===== config.mk =====
export PLATFORM = ihp-sg13g2
export DESIGN_NAME = fetch_stage_flat
export DESIGN_NICKNAME = d
export VERILOG_FILES = /design/src/rtl/fetch_stage_if.sv /design/src/rtl/fetch_stage.sv /design/src/flat_wrapper.sv
export SDC_FILE = /design/constraint.sdc
export NUM_CORES = 1
export LEC_CHECK = 0
export BUFFER_PORTS_ARGS = -buffer_cell sg13g2_buf_2
export CORE_ASPECT_RATIO = 0.9
export CORE_MARGIN = 20
export CORE_UTILIZATION = 35
export CTS_CLUSTER_SIZE = 5
export DETAILED_ROUTE_END_ITERATION = 8
export PLACE_DENSITY = 0.56
export SYNTH_ARGS = -nofsm -noshare
export SYNTH_HDL_FRONTEND = slang
export SYNTH_SLANG_ARGS = --single-unit
export TNS_END_PERCENT = 20

===== constraint.sdc =====
create_clock -name clk -period 3.8 [get_ports clk]
set_input_delay 0.19 -clock clk [delete_from_list [all_inputs] [get_ports clk]]
set_output_delay 0.19 -clock clk [all_outputs]
set_load 0.05 [all_outputs]

===== src/rtl/fetch_stage_if.sv =====
// Instruction-memory bus between fetch_stage (master) and instruction memory (slave).
// Request-level handshake: imem_req marks a fetch of imem_addr this cycle; imem_ready=1 means
// imem_rdata holds the word for the current imem_addr in the same cycle. Nothing is outstanding.
interface fetch_stage_if;
  logic        imem_req;
  logic [31:0] imem_addr;
  logic [31:0] imem_rdata;
  logic        imem_ready;

  modport master (output imem_req, imem_addr, input imem_rdata, imem_ready);
  modport slave  (input imem_req, imem_addr, output imem_rdata, imem_ready);
endinterface


===== src/rtl/fetch_stage.sv =====
// Instruction-fetch stage: PC, IF/ID register and a one-entry hold buffer for stalled returns.
// Optional performance counters are built when FETCH_PERF_EN is defined.
module fetch_stage #(
  parameter logic [31:0] RESET_PC = 32'h0000_0000,
  parameter logic [31:0] NOP_INST = 32'h0000_0013
) (
  input  logic                 clk,
  input  logic                 rst,
  input  logic                 stall,
  input  logic                 pc_sel,
  input  logic [31:0]          redirect_pc,
  fetch_stage_if.master        imem,
  output logic [31:0]          if_id_inst,
  output logic [31:0]          if_id_pc,
  output logic [31:0]          if_id_pc4,
  output logic                 if_id_valid,
  output logic [31:0]          perf_fetch_cnt,
  output logic [31:0]          perf_bubble_cnt,
  output logic [1:0]           state_dbg
);

  typedef enum logic [1:0] {
    S_BOOT  = 2'd0,
    S_FETCH = 2'd1,
    S_HOLD  = 2'd2
  } state_t;

  state_t      state, state_n;
  logic [31:0] pc, pc_n;
  logic [31:0] inst_n, ifpc_n, ifpc4_n;
  logic        valid_n;
  logic [31:0] hold_inst, hold_inst_n;
  logic [31:0] hold_pc, hold_pc_n;

  logic        redirect;
  logic [31:0] target;
  logic [31:0] pc_plus4;

  // control_unit drives pc_sel low for a taken jump/branch
  assign redirect = ~pc_sel;
  assign target   = {redirect_pc[31:2], 2'b00};
  assign pc_plus4 = pc + 32'd4;

  assign imem.imem_req  = (state == S_FETCH) && !rst;
  assign imem.imem_addr = pc;
  assign state_dbg      = state;

  always_ff @(posedge clk) begin
    if (rst) begin
      state       <= S_BOOT;
      pc          <= RESET_PC;
      if_id_inst  <= NOP_INST;
      if_id_pc    <= 32'd0;
      if_id_pc4   <= 32'd0;
      if_id_valid <= 1'b0;
      hold_inst   <= 32'd0;
      hold_pc     <= 32'd0;
    end else begin
      state       <= state_n;
      pc          <= pc_n;
      if_id_inst  <= inst_n;
      if_id_pc    <= ifpc_n;
      if_id_pc4   <= ifpc4_n;
      if_id_valid <= valid_n;
      hold_inst   <= hold_inst_n;
      hold_pc     <= hold_pc_n;
    end
  end

  always_comb begin
    state_n     = state;
    pc_n        = pc;
    inst_n      = if_id_inst;
    ifpc_n      = if_id_pc;
    ifpc4_n     = if_id_pc4;
    valid_n     = if_id_valid;
    hold_inst_n = hold_inst;
    hold_pc_n   = hold_pc;
    case (state)
      S_BOOT: begin
        state_n = S_FETCH;
      end
      S_FETCH: begin
        if (redirect) begin
          // squash: whatever memory returns this cycle belongs to the wrong path
          pc_n    = target;
          inst_n  = NOP_INST;
          valid_n = 1'b0;
        end else if (stall) begin
          if (imem.imem_ready) begin
            hold_inst_n = imem.imem_rdata;
            hold_pc_n   = pc;
            state_n     = S_HOLD;
          end
        end else if (imem.imem_ready) begin
          inst_n  = imem.imem_rdata;
          ifpc_n  = pc;
          ifpc4_n = pc_plus4;
          valid_n = 1'b1;
          pc_n    = pc_plus4;
        end else begin
          inst_n  = NOP_INST;
          valid_n = 1'b0;
        end
      end
      S_HOLD: begin
        if (redirect) begin
          pc_n    = target;
          inst_n  = NOP_INST;
          valid_n = 1'b0;
          state_n = S_FETCH;
        end else if (!stall) begin
          inst_n  = hold_inst;
          ifpc_n  = hold_pc;
          ifpc4_n = hold_pc + 32'd4;
          valid_n = 1'b1;
          pc_n    = pc_plus4;
          state_n = S_FETCH;
        end
      end
      default: begin
        state_n = S_BOOT;
      end
    endcase
  end

`ifdef FETCH_PERF_EN
  logic fetch_evt;
  logic bubble_evt;

  // edges that load IF/ID; stall-hold edges match neither
  assign fetch_evt  = pc_sel && !stall &&
                      (((state == S_FETCH) && imem.imem_ready) || (state == S_HOLD));
  assign bubble_evt = (redirect && (state != S_BOOT)) ||
                      ((state == S_FETCH) && pc_sel && !stall && !imem.imem_ready);

  always_ff @(posedge clk) begin
    if (rst) begin
      perf_fetch_cnt  <= 32'd0;
      perf_bubble_cnt <= 32'd0;
    end else begin
      if (fetch_evt)  perf_fetch_cnt  <= perf_fetch_cnt + 32'd1;
      if (bubble_evt) perf_bubble_cnt <= perf_bubble_cnt + 32'd1;
    end
  end
`else
  assign perf_fetch_cnt  = 32'd0;
  assign perf_bubble_cnt = 32'd0;
`endif

endmodule


===== src/flat_wrapper.sv =====
// flat-port wrapper written by rule: the top's interface ports become plain ports
module fetch_stage_flat 
#(
  parameter logic [31:0] RESET_PC = 32'h0000_0000,
  parameter logic [31:0] NOP_INST = 32'h0000_0013
)
  (clk, rst, stall, pc_sel, redirect_pc, if_id_inst, if_id_pc, if_id_pc4, if_id_valid, perf_fetch_cnt, perf_bubble_cnt, state_dbg, imem_imem_req, imem_imem_addr, imem_imem_rdata, imem_imem_ready);
  fetch_stage_if imem_i ();
  input  logic clk;
  input  logic rst;
  input  logic stall;
  input  logic pc_sel;
  input  logic [31:0] redirect_pc;
  output logic [31:0] if_id_inst;
  output logic [31:0] if_id_pc;
  output logic [31:0] if_id_pc4;
  output logic if_id_valid;
  output logic [31:0] perf_fetch_cnt;
  output logic [31:0] perf_bubble_cnt;
  output logic [1:0] state_dbg;
  output wire logic [$bits(imem_i.imem_req)-1:0] imem_imem_req;
  output wire logic [$bits(imem_i.imem_addr)-1:0] imem_imem_addr;
  input wire logic [$bits(imem_i.imem_rdata)-1:0] imem_imem_rdata;
  input wire logic [$bits(imem_i.imem_ready)-1:0] imem_imem_ready;
  assign imem_imem_req = imem_i.imem_req;
  assign imem_imem_addr = imem_i.imem_addr;
  assign imem_i.imem_rdata = imem_imem_rdata;
  assign imem_i.imem_ready = imem_imem_ready;
  fetch_stage #(.RESET_PC(RESET_PC), .NOP_INST(NOP_INST)) u_core (.clk(clk), .rst(rst), .stall(stall), .pc_sel(pc_sel), .redirect_pc(redirect_pc), .imem(imem_i), .if_id_inst(if_id_inst), .if_id_pc(if_id_pc), .if_id_pc4(if_id_pc4), .if_id_valid(if_id_valid), .perf_fetch_cnt(perf_fetch_cnt), .perf_bubble_cnt(perf_bubble_cnt), .state_dbg(state_dbg));
endmodule

==> qor.yml <==
yosys:
  yosysWarnings: 1
  syn_area_um2: 19640
  yosysSeqAreaShare_pct: 46.64
  netlist-cell-type-count: 34
  yosys-top-cells-count: "nand2_1 (241), dfrbpq_1 (187), buf_1 (164), a21oi_1 (159), nor2_1 (71)"
  ys_ff_latch: 187
  synth.area.top_cells: "dfrbpq_1 (47%), nand2_1 (8.9%), a21oi_1 (7.3%)"
  avgSynthCellArea_um2: 15.04
  yosysTopAreaCell: "dfrbpq_1"
  synth.most_common_cell: "nand2_1"
  yosysTopAreaCellShare_pct: 46.64
  synthFlopType: "dfrbpq_1"
  syn_inst: 1306
cts:
  cts_tree: "built"
  clock_tree.buffer_depth: 3
  numCtsBuffers: 49
  path_clk_slew_ns: 0.03
  clkSinkCount: 187
  cts_resized: 0
  clock_latency_ns: 0.38
  htree_levels: 5
  ctsRootBufferMaster: "buf_8"
routing:
  routed-wl-metal3_um: 22710
  antenna_left: 0
  dr_wl_metal4_um: 1359
  drt-metal2-wl_um: 26000
  via_per_inst: 5.527
  drtPass1Iterations: 5
  top_layer: "Metal4"
  drc: 0
  drt_iter0_markers: 469
  vias: 9700
  wl_um: 50070
  post_drt_wl_per_cell_um: 28.53
worst_hold_path:
  min_from: "redirect_pc[15]"
  hp-class: "input port to flip-flop"
grt:
  grtUsageTotal_pct: 8.444
  grt_overflow: 0
  grt_pass1_vias: 10166
  grt_max_degree: 17
  grt_pass1_wl_um: 74530
  antenna_found_initial: 0
flow_run:
  cap_viol_max_count: 0
worst_setup_path:
  path_max_fanout: 8
  worst-r2r-setup-slack_ns: 1.80
  cp_data_required_time_ns: 4.03
  setup.worst_path.end: "u_core.if_id_pc4[30]$_SDFFE_PP0P_"
  crit_path_end_kind: "flip-flop"
  critPathKind: "flip-flop to flip-flop"
  timing.rr.end: "u_core.if_id_pc4[30]$_SDFFE_PP0P_"
  r2r-start: "u_core.imem.imem_addr[17]$_SDFFE_PP0P_"
  start_kind: "flip-flop"
  worstSetupStartpoint: "u_core.imem.imem_addr[17]$_SDFFE_PP0P_"
  cp.arrival_ns: 2.23
  rr_worst_depth: 6
power:
  worst_ir_drop_vdd_v: 0.006763
  p_leak_nw: 1989
  p_per_area_nw_per_um2: 210.9
floorplan:
  die-area_um2: 76700
  die_h_um: 264.7
  initial_core_util_pct: 35.96
  coreArea_um2: 54620
  num_rows: 58
  die_x_um: 289.7
  nWellTaps: 0
  ios: 265
placed_design:
  dpl.hpwl_um: 39900
  gp_congestion: 0.5344
  io_buffers: 192
final_layout:
  drive_gt1_share_pct: 14.47
  postLayoutCoreUtil_pct: 44.48
  fin_nets: 1821
  n_antenna_cell: 0
  area_growth_pct: 23.67
sta:
  rsz0062_at_grt: "false"
  hold_viol_final: 0
  finalSetupViolations: 0
  finalCritPeriodShare_pct: 52.66
  worst_pin_slew_ns: 0.4133
  tns_ns: 0
  drv_slew: 0
  drv_fanout: 1
  max_freq_mhz: 499.8
  slew_headroom_pct: 83.52
  finalCriticalPeriod_ns: 2.001
  skew_ns: 0.006957
outcome:
  violations: "fanout limit"
  outcome: "finished with violations"
sequential cells by signal (all words and copies together) (netlist names):
signal / flops
u_core.imem.imem_addr: 30
u_core.if_id_pc: 30
u_core.state_dbg: 2
u_core.if_id_inst: 32
u_core.if_id_valid: 1
u_core.if_id_pc4: 30
u_core.hold_inst: 32
u_core.hold_pc: 30
kinds of logic (layout without fill, tap and decap cells):
| kind of cell | count (synthesis) | in the layout | synth area share [%] |
|---|---|---|---|
| other | 2 | 257 | 0.07390 |
| AND/OR/NAND/NOR | 514 | 514 | 22.14 |
| flip-flops | 187 | 187 | 46.64 |
| AO/OA/AOI/OAI | 303 | 303 | 15.81 |
| XOR/XNOR | 51 | 51 | 3.769 |
| buffers and inverters | 239 | 433 | 10.64 |
| multiplexers | 10 | 10 | 0.9237 |
final cells by class:
cell class / instances / area (µm²)
fill: 3417 / 30320
sequential: 187 / 9161
multi-input combinational: 878 / 8377
timing repair buffer: 357 / 3239
tie: 257 / 1865
clock buffer: 49 / 1504
inverter: 22 / 119.8
clock inverter: 5 / 27.22
where the power goes:
| part | internal (mW) | switching, mW | total (mW) |
|---|---|---|---|
| combinational | 0.133 | 0.328 | 0.461 |
| clock | 1.25 | 0.642 | 1.90 |
| sequential | 2.73 | 0.0313 | 2.76 |
critical path, cell delays in order (launching register included):
cell and delay, ns:
dfrbpq_1 0.29, nand4_1 0.40, nor4_2 0.36, nand4_1 0.43, nor2_1 0.14, xnor2_1 0.09
a221oi_1 0.15
repair_timing:
item	4_1_cts	5_1_grt
hold endpoints to repair	33	0
setup buffers	0	0
endpoints found under the setup margin	0	0
hold buffers	33	0
metrics by stage:
step | instance area [µm²] | total power [mW] | setup WS, ns | cells | hold slack (ns)
floorplan | 21490 | 3.115 | 2.247 | 1561 | 0.2776
global placement | 22220 | 3.222 | 1.885 | 1668 | 0.2871
detailed placement | 22220 | 3.224 | 1.860 | 1668 | 0.2904
CTS | 24290 | 5.148 | 1.862 | 1755 | 0.04430
global route | 24290 | 5.284 | 1.674 | 1755 | 0.04690
finish | 24290 | 5.122 | 1.799 | 1755 | 0.07472
worst min path at each step:
| stage | end | slack [ns] | cells past startpoint |
|---|---|---|---|
| floorplan | u_core.hold_inst[0]$_SDFFE_PP0P_ | 0.28 | 2 |
| global placement | u_core.hold_inst[18]$_SDFFE_PP0P_ | 0.29 | 2 |
| detailed placement | u_core.hold_inst[18]$_SDFFE_PP0P_ | 0.29 | 2 |
| CTS | u_core.imem.imem_addr[15]$_SDFFE_PP0P_ | 0.04 | 3 |
| global route | u_core.state_dbg[0]$_SDFFE_PP0P_ | 0.05 | 3 |
| finish | u_core.imem.imem_addr[15]$_SDFFE_PP0P_ | 0.07 | 3 |
cells in the final DEF, fill, tap and decap left out, types with 43 or more instances in the layout:
master	synthesis	final
dfrbpq_1	187	187
buf_1	164	132
nand2_1	241	241
buf_2	28	192
nor3_1	43	43
a21oi_1	159	159
nor2b_1	44	44
nor2_1	71	71
tiehi	1	187
o21ai_1	56	56
tielo	1	70
a221oi_1	44	44
layer usage:
metal	global-route usage, %	vias to the layer above
Metal1	-	5134
Metal2	20.35	4373
Metal3	14.08	193
Metal4	0.02268	0
Metal5	0	-
No activity file was read; power rests on OpenSTA's default activity.
